$ cat src/rtl/edge_pkg.sv
// Shared definitions for the multi-channel edge detector: edge-mode encodings
// and the debounce counter sizing helper.
package edge_pkg;

    localparam logic [1:0] MODE_OFF  = 2'b00;
    localparam logic [1:0] MODE_RISE = 2'b01;
    localparam logic [1:0] MODE_FALL = 2'b10;
    localparam logic [1:0] MODE_BOTH = 2'b11;

    // Counter only has to reach d-1, so $clog2(d) bits, never fewer than one.
    function automatic int unsigned cnt_width(input int unsigned d);
        return (d <= 1) ? 1 : $clog2(d);
    endfunction

endpackage

$ cat src/rtl/edge_chan.sv
// One detector channel: synchroniser, optional debounce, edge select,
// registered tick plus sticky pending/overflow flags.
module edge_chan
    import edge_pkg::*;
#(
    parameter int unsigned SYNC_STAGES     = 2,
    parameter int unsigned DEBOUNCE_CYCLES = 4
) (
    input  logic       clk,
    input  logic       reset,
    input  logic       level_i,
    input  logic [1:0] mode_i,
    input  logic       clear_i,
    output logic       level_o,
    output logic       tick_o,
    output logic       pending_o,
    output logic       overflow_o
);

    logic [SYNC_STAGES-1:0] sync_q, sync_d;
    logic sync_out;
    logic stable;
    logic prev_q, prev_d;
    logic tick_q, tick_d;
    logic pending_q, pending_d;
    logic overflow_q, overflow_d;
    logic rise, fall, hit;

    always_comb sync_d = {sync_q[SYNC_STAGES-2:0], level_i};
    assign sync_out = sync_q[SYNC_STAGES-1];

    always_ff @(posedge clk or negedge reset) begin
        if (!reset) sync_q <= '0;
        else        sync_q <= sync_d;
    end

    generate
        if (DEBOUNCE_CYCLES > 0) begin : g_debounce
            localparam int unsigned CW = cnt_width(DEBOUNCE_CYCLES);
            localparam logic [CW-1:0] CNT_LAST = CW'(DEBOUNCE_CYCLES - 1);

            logic [CW-1:0] cnt_q, cnt_d;
            logic stable_q, stable_d;

            // Any sample matching the accepted level restarts the count,
            // so only an unbroken run of D differing samples is accepted.
            always_comb begin
                stable_d = stable_q;
                cnt_d    = '0;
                if (sync_out != stable_q) begin
                    if (cnt_q == CNT_LAST) stable_d = sync_out;
                    else                   cnt_d    = cnt_q + 1'b1;
                end
            end

            always_ff @(posedge clk or negedge reset) begin
                if (!reset) begin
                    cnt_q    <= '0;
                    stable_q <= 1'b0;
                end else begin
                    cnt_q    <= cnt_d;
                    stable_q <= stable_d;
                end
            end

            assign stable = stable_q;
        end else begin : g_bypass
            assign stable = sync_out;
        end
    endgenerate

    always_comb begin
        rise = stable & ~prev_q;
        fall = ~stable & prev_q;
        case (mode_i)
            MODE_RISE: hit = rise;
            MODE_FALL: hit = fall;
            MODE_BOTH: hit = rise | fall;
            default:   hit = 1'b0;
        endcase

        prev_d    = stable;
        tick_d    = hit;
        pending_d = hit | (pending_q & ~clear_i);

        // A clear that coincides with a new hit leaves overflow untouched.
        overflow_d = overflow_q;
        if (clear_i) begin
            if (!hit) overflow_d = 1'b0;
        end else if (hit && pending_q) begin
            overflow_d = 1'b1;
        end
    end

    always_ff @(posedge clk or negedge reset) begin
        if (!reset) begin
            prev_q     <= 1'b0;
            tick_q     <= 1'b0;
            pending_q  <= 1'b0;
            overflow_q <= 1'b0;
        end else begin
            prev_q     <= prev_d;
            tick_q     <= tick_d;
            pending_q  <= pending_d;
            overflow_q <= overflow_d;
        end
    end

    assign level_o    = stable;
    assign tick_o     = tick_q;
    assign pending_o  = pending_q;
    assign overflow_o = overflow_q;

endmodule

$ cat src/rtl/multi_edge_detector.sv
// N independent edge-detector channels with an OR-reduced interrupt of the
// per-channel pending flags.
module multi_edge_detector
    import edge_pkg::*;
#(
    parameter int unsigned N               = 4,
    parameter int unsigned SYNC_STAGES     = 2,
    parameter int unsigned DEBOUNCE_CYCLES = 4
) (
    input  logic           clk,
    input  logic           reset,
    input  logic [N-1:0]   level_i,
    input  logic [2*N-1:0] mode_i,
    input  logic [N-1:0]   clear_i,
    output logic [N-1:0]   level_o,
    output logic [N-1:0]   tick_o,
    output logic [N-1:0]   pending_o,
    output logic [N-1:0]   overflow_o,
    output logic           irq_o
);

    generate
        for (genvar i = 0; i < N; i++) begin : g_chan
            edge_chan #(
                .SYNC_STAGES    (SYNC_STAGES),
                .DEBOUNCE_CYCLES(DEBOUNCE_CYCLES)
            ) u_chan (
                .clk       (clk),
                .reset     (reset),
                .level_i   (level_i[i]),
                .mode_i    (mode_i[2*i+1:2*i]),
                .clear_i   (clear_i[i]),
                .level_o   (level_o[i]),
                .tick_o    (tick_o[i]),
                .pending_o (pending_o[i]),
                .overflow_o(overflow_o[i])
            );
        end
    endgenerate

    assign irq_o = |pending_o;

endmodule

$ cat config.mk
export PLATFORM = asap7
export DESIGN_NAME = multi_edge_detector
export DESIGN_NICKNAME = d
export VERILOG_FILES = /design/src/rtl/edge_pkg.sv /design/src/rtl/edge_chan.sv /design/src/rtl/multi_edge_detector.sv
export SDC_FILE = /design/constraint.sdc
export NUM_CORES = 1
export LEC_CHECK = 0
export BUFFER_PORTS_ARGS = -buffer_cell BUFx2_ASAP7_75t_R
export CAP_MARGIN = 20
export CORE_ASPECT_RATIO = 1.2
export CORE_MARGIN = 1
export CORE_UTILIZATION = 54
export CORNER = BC
export CTS_CLUSTER_SIZE = 16
export DETAILED_ROUTE_END_ITERATION = 6
export MAX_ROUTING_LAYER = M5
export PLACE_DENSITY = 0.8
export SLEW_MARGIN = 10
export SYNTH_ARGS = -nofsm -noshare
export SYNTH_HDL_FRONTEND = slang
export SYNTH_SLANG_ARGS = --single-unit
$ cat constraint.sdc
# times in ps, capacitances in fF
create_clock -name clk -period 130 [get_ports clk]
set_input_delay 26 -clock clk [delete_from_list [all_inputs] [get_ports clk]]
set_output_delay 26 -clock clk [all_outputs]
set_load 1 [all_outputs]
==> results of run 1 <==
-- power breakdown --
part	switching [mW]	leakage [nW]	total, mW	internal, mW
Clock	0.130	0.489	0.243	0.113
Sequential	0.116	4.13	0.725	0.610
Combinational	0.366	10.5	0.962	0.595
-- placed cells by master, fill, tap and decap left out --
cell type,n
OR2x2,2
OAI22x1,4
NOR2x2,2
OAI21x1,4
XOR2x2,8
AND3x4,2
BUFx3,37
INVx2,6
AOI21x1,4
DFFASRHQNx1,36
OA21x2,2
BUFx2,36
AND3x1,4
INVx4,2
INVx1,19
OR3x1,2
AND4x1,1
NOR2x1,10
TIEHIx1,36
BUFx12,1
AND3x2,2
BUFx6f,4
AND2x2,8
-- per-layer routing --
layer / vias up / routed length [µm]
M1: 547 / -
M2: 733 / 109
M3: 69 / 179
M4: 23 / 32
M5: 0 / 24
M6: 0 / 0
M7: - / 0
-- logic make-up (layout without fill, tap and decap cells) --
kind of cell,count (synthesis),in the layout,synth area share (%)
flops,36,36,61.5
simple gates,33,33,13.7
xor+xnor,8,8,5.78
buf+inv,43,105,11.1
compound gates,14,14,7.75
other cells,1,36,0.197
-- cell type report --
cell class	instances	share of cell area [%]
well taps	50	4.70
flip-flops and latches	36	44.0
clock buffers	7	2.16
tie cells	36	5.08
repair buffers	71	19.4
multi-input cells	55	20.3
inverters	27	4.37
-- worst register-to-register path, stage delays in order (launching register included) --
cell and delay, ps:
DFFASRHQNx1 53, INVx4 10, BUFx6f 13, AND3x4 20, NOR2x2 10, OAI22x1 13
-- registers in the layout, summed over array words and instances, names as in the netlist --
signal,flops
g_chan.u_chan.pending_o,4
g_chan.u_chan.overflow_o,4
g_chan.u_chan.sync_q,8
g_chan.u_chan.g_debounce.cnt_q,8
g_chan.u_chan.tick_o,4
g_chan.u_chan.prev_q,4
g_chan.u_chan.level_o,4
-- final timing paths --
kind	startpoint	endpoint	cells past startpoint
worst min register to register	g_chan[3].u_chan.sync_q[0]	g_chan[3].u_chan.sync_q[1]	1
worst max-delay path	g_chan[1].u_chan.pending_o	irq_o	3
worst max register to register	g_chan[2].u_chan.level_o	g_chan[2].u_chan.overflow_o	5
worst min-delay path	clear_i[3]	g_chan[3].u_chan.overflow_o	3
min in group asynchronous	reset	g_chan[0].u_chan.sync_q[0]	1
max in group asynchronous	reset	g_chan[1].u_chan.tick_o	1
-- timing repair --
action / CTS / global route
hold endpoints to repair: 10 / 0
setup buffers: 18 / 4
resized for setup: 23 / 7
hold buffers: 12 / 0
endpoints found under the setup margin: 13 / 20
pin swaps: 1 / 2
==> metrics.yaml, run 1 <==
sta:
  fin_hold_ws_ps: 4.18
  layout_setup_ws_ps: -21.9
  tightest_slew_ps: 111
  setup_viol: 15
  hold_viol_final: 0
  setup_tns_ps: -121
  fmax_mhz: 6580
  slew_viol_final: 0
  rsz0062_at_grt: "true"
  fin_worst_skew_ps: 3.42
  fin_crit_sh_pct: 117
  final_period_minus_worst_setup_slack_ps: 152
  max_slew_margin_pct: 65.3
setup_path:
  crit_type: "reg -> out"
  crit_family: "flip-flops"
  critPathLaunchType: "flip-flop"
  cp-end-kind: "output port"
  critical_path_required_ps: 104
  slowest_delay_ps: 46
  ff2ff_setup_slack_ps: -0.8
  worstPathArrival_ps: 126
  path_buf_inv: 2
  cp_max_fo: 2
  crit_chain: "AND4x1, INVx1, BUFx3"
  crit_slowest_cell: "DFFASRHQNx1"
die:
  std_cell_rows: 25
  fp.dieW_um: 7.85
  die_h_um: 9.02
  dieArea_um2: 70.9
  start_util_pct: 56.9
  core_um2: 39.0
  ios: 35
detailed_routing:
  vias: 1372
  drt_iter0_drc: 37
  viasPerCell: 4.87
  wl_um: 345
  remaining_drc_errors: 0
  dr.pass1.iters: 2
  routedWlPerCell_um: 1.22
  ant_nets: 0
final_layout:
  area_delta_synth_final_pct: 39.6
  drive_gt1_share_pct: 48.3
  stdcell_count: 282
  nFillCells: 174
  final_nets: 250
  regArea_um2: 13.6
  multi_input_area_um2: 6.28
  post-route-util_pct: 79.5
  finish.instance_area_um2: 31.0
  antenna_cells: 0
clock_network:
  path_clk_slew_ps: 23
  clock_latency_ps: 37
  cts-buffers-inserted: 5
  clk_root_buffer_cell: "BUFx2"
  clock_tree.buffer_depth: 2
  cts_sinks: 36
  htreeDepth: 2
  cts_tree: "done"
synth:
  avgSynthCellArea_um2: 0.164
  synth_commonest_cells: "36 x DFFASRHQNx1, 23 x INVx1, 16 x BUFx2"
  netlist_instances: 135
  ys_seq_area_share_pct: 61.5
  yosys.area.top_type: "DFFASRHQNx1"
  synth.most_common_cell: "DFFASRHQNx1"
  yosys_warnings: 1
  ys_types: 19
  synthesis.area_um2: 22.2
  ys_top_cells_by_area: "DFFASRHQNx1 61%, XOR2x2 5.8%, BUFx2 5.3%"
  ys_ff_latch: 36
  ys.flop_type: "DFFASRHQNx1"
  synthArstFlopShare_pct: 100
  synth_top_area_share_pct: 61.5
pwr:
  vdd_drop_max_mv: 31.3
  power_leakage_nw: 15.1
  power.density_mw_per_mm2: 62300
  p_total_mw: 1.93
global_route:
  grt_pass1_wl_um: 600
  busiest_layer: "M3"
  grtUsageTotal_pct: 8.96
  gr-total-overflow: 0
  grt_pass1_vias: 1411
  grt_max_degree: 37
  use_m2_pct: 12.5
  grt_use_m3_pct: 14.3
  m4_usage_pct: 3.21
run_status:
  failed_checks: "setup timing"
  status: "complete, but fails checks"
placed_design:
  dp_worst_setup_slack_ps: 5.72
  placed_cells: 243
  gp_congestion: 0.566
  portBuffers: 34
  dpl_cell_area_um2: 26.9
  dpl.hpwl_um: 253
run:
  cap_violations: 0
worst_hold_path:
  holdCritPathClass: "in -> reg"
No activity file was read; power rests on OpenSTA's default activity.
==> run 2, diff against run 1 <==
--- a/config.mk
+++ b/config.mk
@@ -9,12 +9,12 @@
 export CAP_MARGIN = 20
 export CORE_ASPECT_RATIO = 1.2
 export CORE_MARGIN = 1
-export CORE_UTILIZATION = 54
+export CORE_UTILIZATION = 49
 export CORNER = BC
 export CTS_CLUSTER_SIZE = 16
 export DETAILED_ROUTE_END_ITERATION = 6
 export MAX_ROUTING_LAYER = M5
-export PLACE_DENSITY = 0.8
+export PLACE_DENSITY = 0.76
 export SLEW_MARGIN = 10
 export SYNTH_ARGS = -nofsm -noshare
 export SYNTH_HDL_FRONTEND = slang
==> constraint.sdc (replaced) <==
# times in ps, capacitances in fF
create_clock -name clk -period 135 [get_ports clk]
set_input_delay 27 -clock clk [delete_from_list [all_inputs] [get_ports clk]]
set_output_delay 27 -clock clk [all_outputs]
set_load 1 [all_outputs]
==> metrics.yaml, run 2 (synthesized netlist as in run 1, its figures left out) <==
run_status:
  status: "complete, but fails checks"
  failed_checks: "setup timing"
sta:
  rsz0062_at_grt: "true"
  final_period_minus_worst_setup_slack_ps: 154
  layout_setup_ws_ps: -18.9  # +3.00 ps
  setup_viol: 10  # -5
  slew_viol_final: 0  # unchanged
  fmax_mhz: 6500
  tightest_slew_ps: 114  # +2.79 ps
  fin_worst_skew_ps: 3.06  # -0.357 ps
  setup_tns_ps: -66.3  # +54.8 ps
  fin_hold_ws_ps: 5.22  # +1.05 ps
  hold_viol_final: 0  # unchanged
  max_slew_margin_pct: 64.4  # -0.87 points
  fin_crit_sh_pct: 114
clock_network:
  clock_tree.buffer_depth: 2  # unchanged
  cts-buffers-inserted: 5  # unchanged
  path_clk_slew_ps: 23  # about the same
  clk_root_buffer_cell: "BUFx2"
  clock_latency_ps: 38  # about the same
  htreeDepth: 2  # unchanged
  cts_sinks: 36  # unchanged
  cts_tree: "done"
setup_path:
  crit_family: "flip-flops"
  slowest_delay_ps: 47  # about the same
  cp_max_fo: 2  # unchanged
  critical_path_required_ps: 108  # +4 ps
  crit_type: "reg -> out"
  crit_start: "g_chan[1].u_chan.pending_o"
  crit_chain: "AND4x1, INVx1, BUFx3"
  rr_startpoint: "g_chan[2].u_chan.level_o"
  path_buf_inv: 2  # unchanged
  cp-end-kind: "output port"
  worstPathArrival_ps: 127  # about the same
  critPathLaunchType: "flip-flop"
  crit_slowest_cell: "DFFASRHQNx1"
global_route:
  grt_pass1_wl_um: 584  # -2.7%
  grt_pass1_vias: 1399  # -0.85%
  grt_max_degree: 37  # unchanged
  gr-total-overflow: 0  # unchanged
  grtUsageTotal_pct: 7.83  # -1.1 points
detailed_routing:
  viasPerCell: 4.89  # +0.45%
  routedWlPerCell_um: 1.19  # -2.7%
  dr.pass1.iters: 2  # unchanged
  vias: 1388  # +1.2%
  ant_nets: 0  # unchanged
  wl_um: 338  # -2.0%
  wl_m3_um: 180  # +0.56%
  route.m4.wl_um: 24  # -25%
  drt_iter0_drc: 12  # -68%
  remaining_drc_errors: 0  # unchanged
  wl_m2_um: 110  # +0.92%
placed_design:
  portBuffers: 34  # unchanged
  placed_cells: 245  # +0.82%
  dp_worst_setup_slack_ps: 10.1  # +4.34 ps
  dpl.hpwl_um: 250  # -1.5%
  gp_congestion: 0.504  # -11%
  dpl_cell_area_um2: 26.9  # -0.22%
run:
  cap_violations: 0  # unchanged
final_layout:
  reg_top3: "g_chan.u_chan.g_debounce.cnt_q: 8 flops, g_chan.u_chan.sync_q: 8 flops"
  regArea_um2: 13.6  # unchanged
  antenna_cells: 0  # unchanged
  stdcell_count: 284  # +0.71%
  finish.instance_area_um2: 30.7  # -0.94%
  post-route-util_pct: 69.0  # -10 points
  drive_gt1_share_pct: 47.0  # -1.3 points
  final_common_cell: "BUFx2"
  area_delta_synth_final_pct: 38.3
  nFillCells: 213  # +22%
  final_nets: 247  # -1.2%
  most-common-layout-cells: "40 x BUFx2, 36 x DFFASRHQNx1, 36 x TIEHIx1, 32 x BUFx3, 19 x INVx1"
  multi_input_area_um2: 6.25  # -0.46%
die:
  ios: 35  # unchanged
  start_util_pct: 49.9  # -7.0 points
  std_cell_rows: 27  # +8.0%
  fp.dieW_um: 8.15  # +3.7%
  core_um2: 44.5  # +14%
  dieArea_um2: 76.4  # +7.7%
  die_h_um: 9.37  # +3.9%
pwr:
  power_leakage_nw: 14.6  # -3.3%
  p_total_mw: 1.81  # -6.4%
  power.density_mw_per_mm2: 58800  # -5.5%
  vdd_drop_max_mv: 9.75  # -69%
worst_hold_path:
  hp-start: "clear_i[1]"
  holdCritPathClass: "in -> reg"
==> run 2: changes by cell type in the layout (fill, tap and decap cells not counted) <==
| cell | change |
|---|---|
| BUFx2 | +4 |
| BUFx3 | -5 |
| BUFx8 | +1 |
| BUFx12 | -1 |
| BUFx6f | -2 |
| AND3x1 | +2 |
| AND3x2 | -2 |
| BUFx4f | +1 |
==> run 2: layout make-up <==
type / count / share of cell area, %
clock buffers: 8 / 2.23
inverters: 27 / 4.42
multi-input cells: 55 / 20.4
flip-flops and latches: 36 / 44.4
well taps: 54 / 5.13
tie cells: 36 / 5.13
repair buffers: 68 / 18.3
==> run 2: timing repair <==
action / 4_1_cts / 5_1_grt
setup buffers: 18 / 1
hold buffers: 12 / 0
gates resized for setup: 18 / 5
hold endpoints to repair: 10 / 0
endpoints found under the setup margin: 13 / 15
pin swaps: 1 / 0
==> run 2: layer usage <==
layer	track usage [%]	share of wire, %	vias to the layer above
M1	-	-	542
M2	10.6	33	760
M3	12.8	53	63
M4	2.66	7.1	23
M5	3.34	6.8	0
M6	-	0	0
M7	-	0	-
==> run 2: report_power, final <==
group / switching (mW) / internal, mW / leakage [nW] / total, mW
sequential: 0.112 / 0.587 / 4.13 / 0.699
clock: 0.126 / 0.102 / 0.457 / 0.228
combinational: 0.343 / 0.536 / 10.0 / 0.880
==> run 2: worst min-delay path, stage by stage <==
cell and delay (ps):
BUFx2 10, BUFx2 14, OAI21x1 6
==> run 2: final timing paths <==
kind,to,slack (ps),cells past startpoint
hold / removal,g_chan[1].u_chan.overflow_o,5,3
setup reg to reg,g_chan[2].u_chan.overflow_o,3,5
min in group asynchronous,g_chan[0].u_chan.sync_q[0],5,1
setup / recovery,irq_o,-19,3
max in group asynchronous,g_chan[0].u_chan.tick_o,105,1
hold reg to reg,g_chan[1].u_chan.sync_q[1],31,1
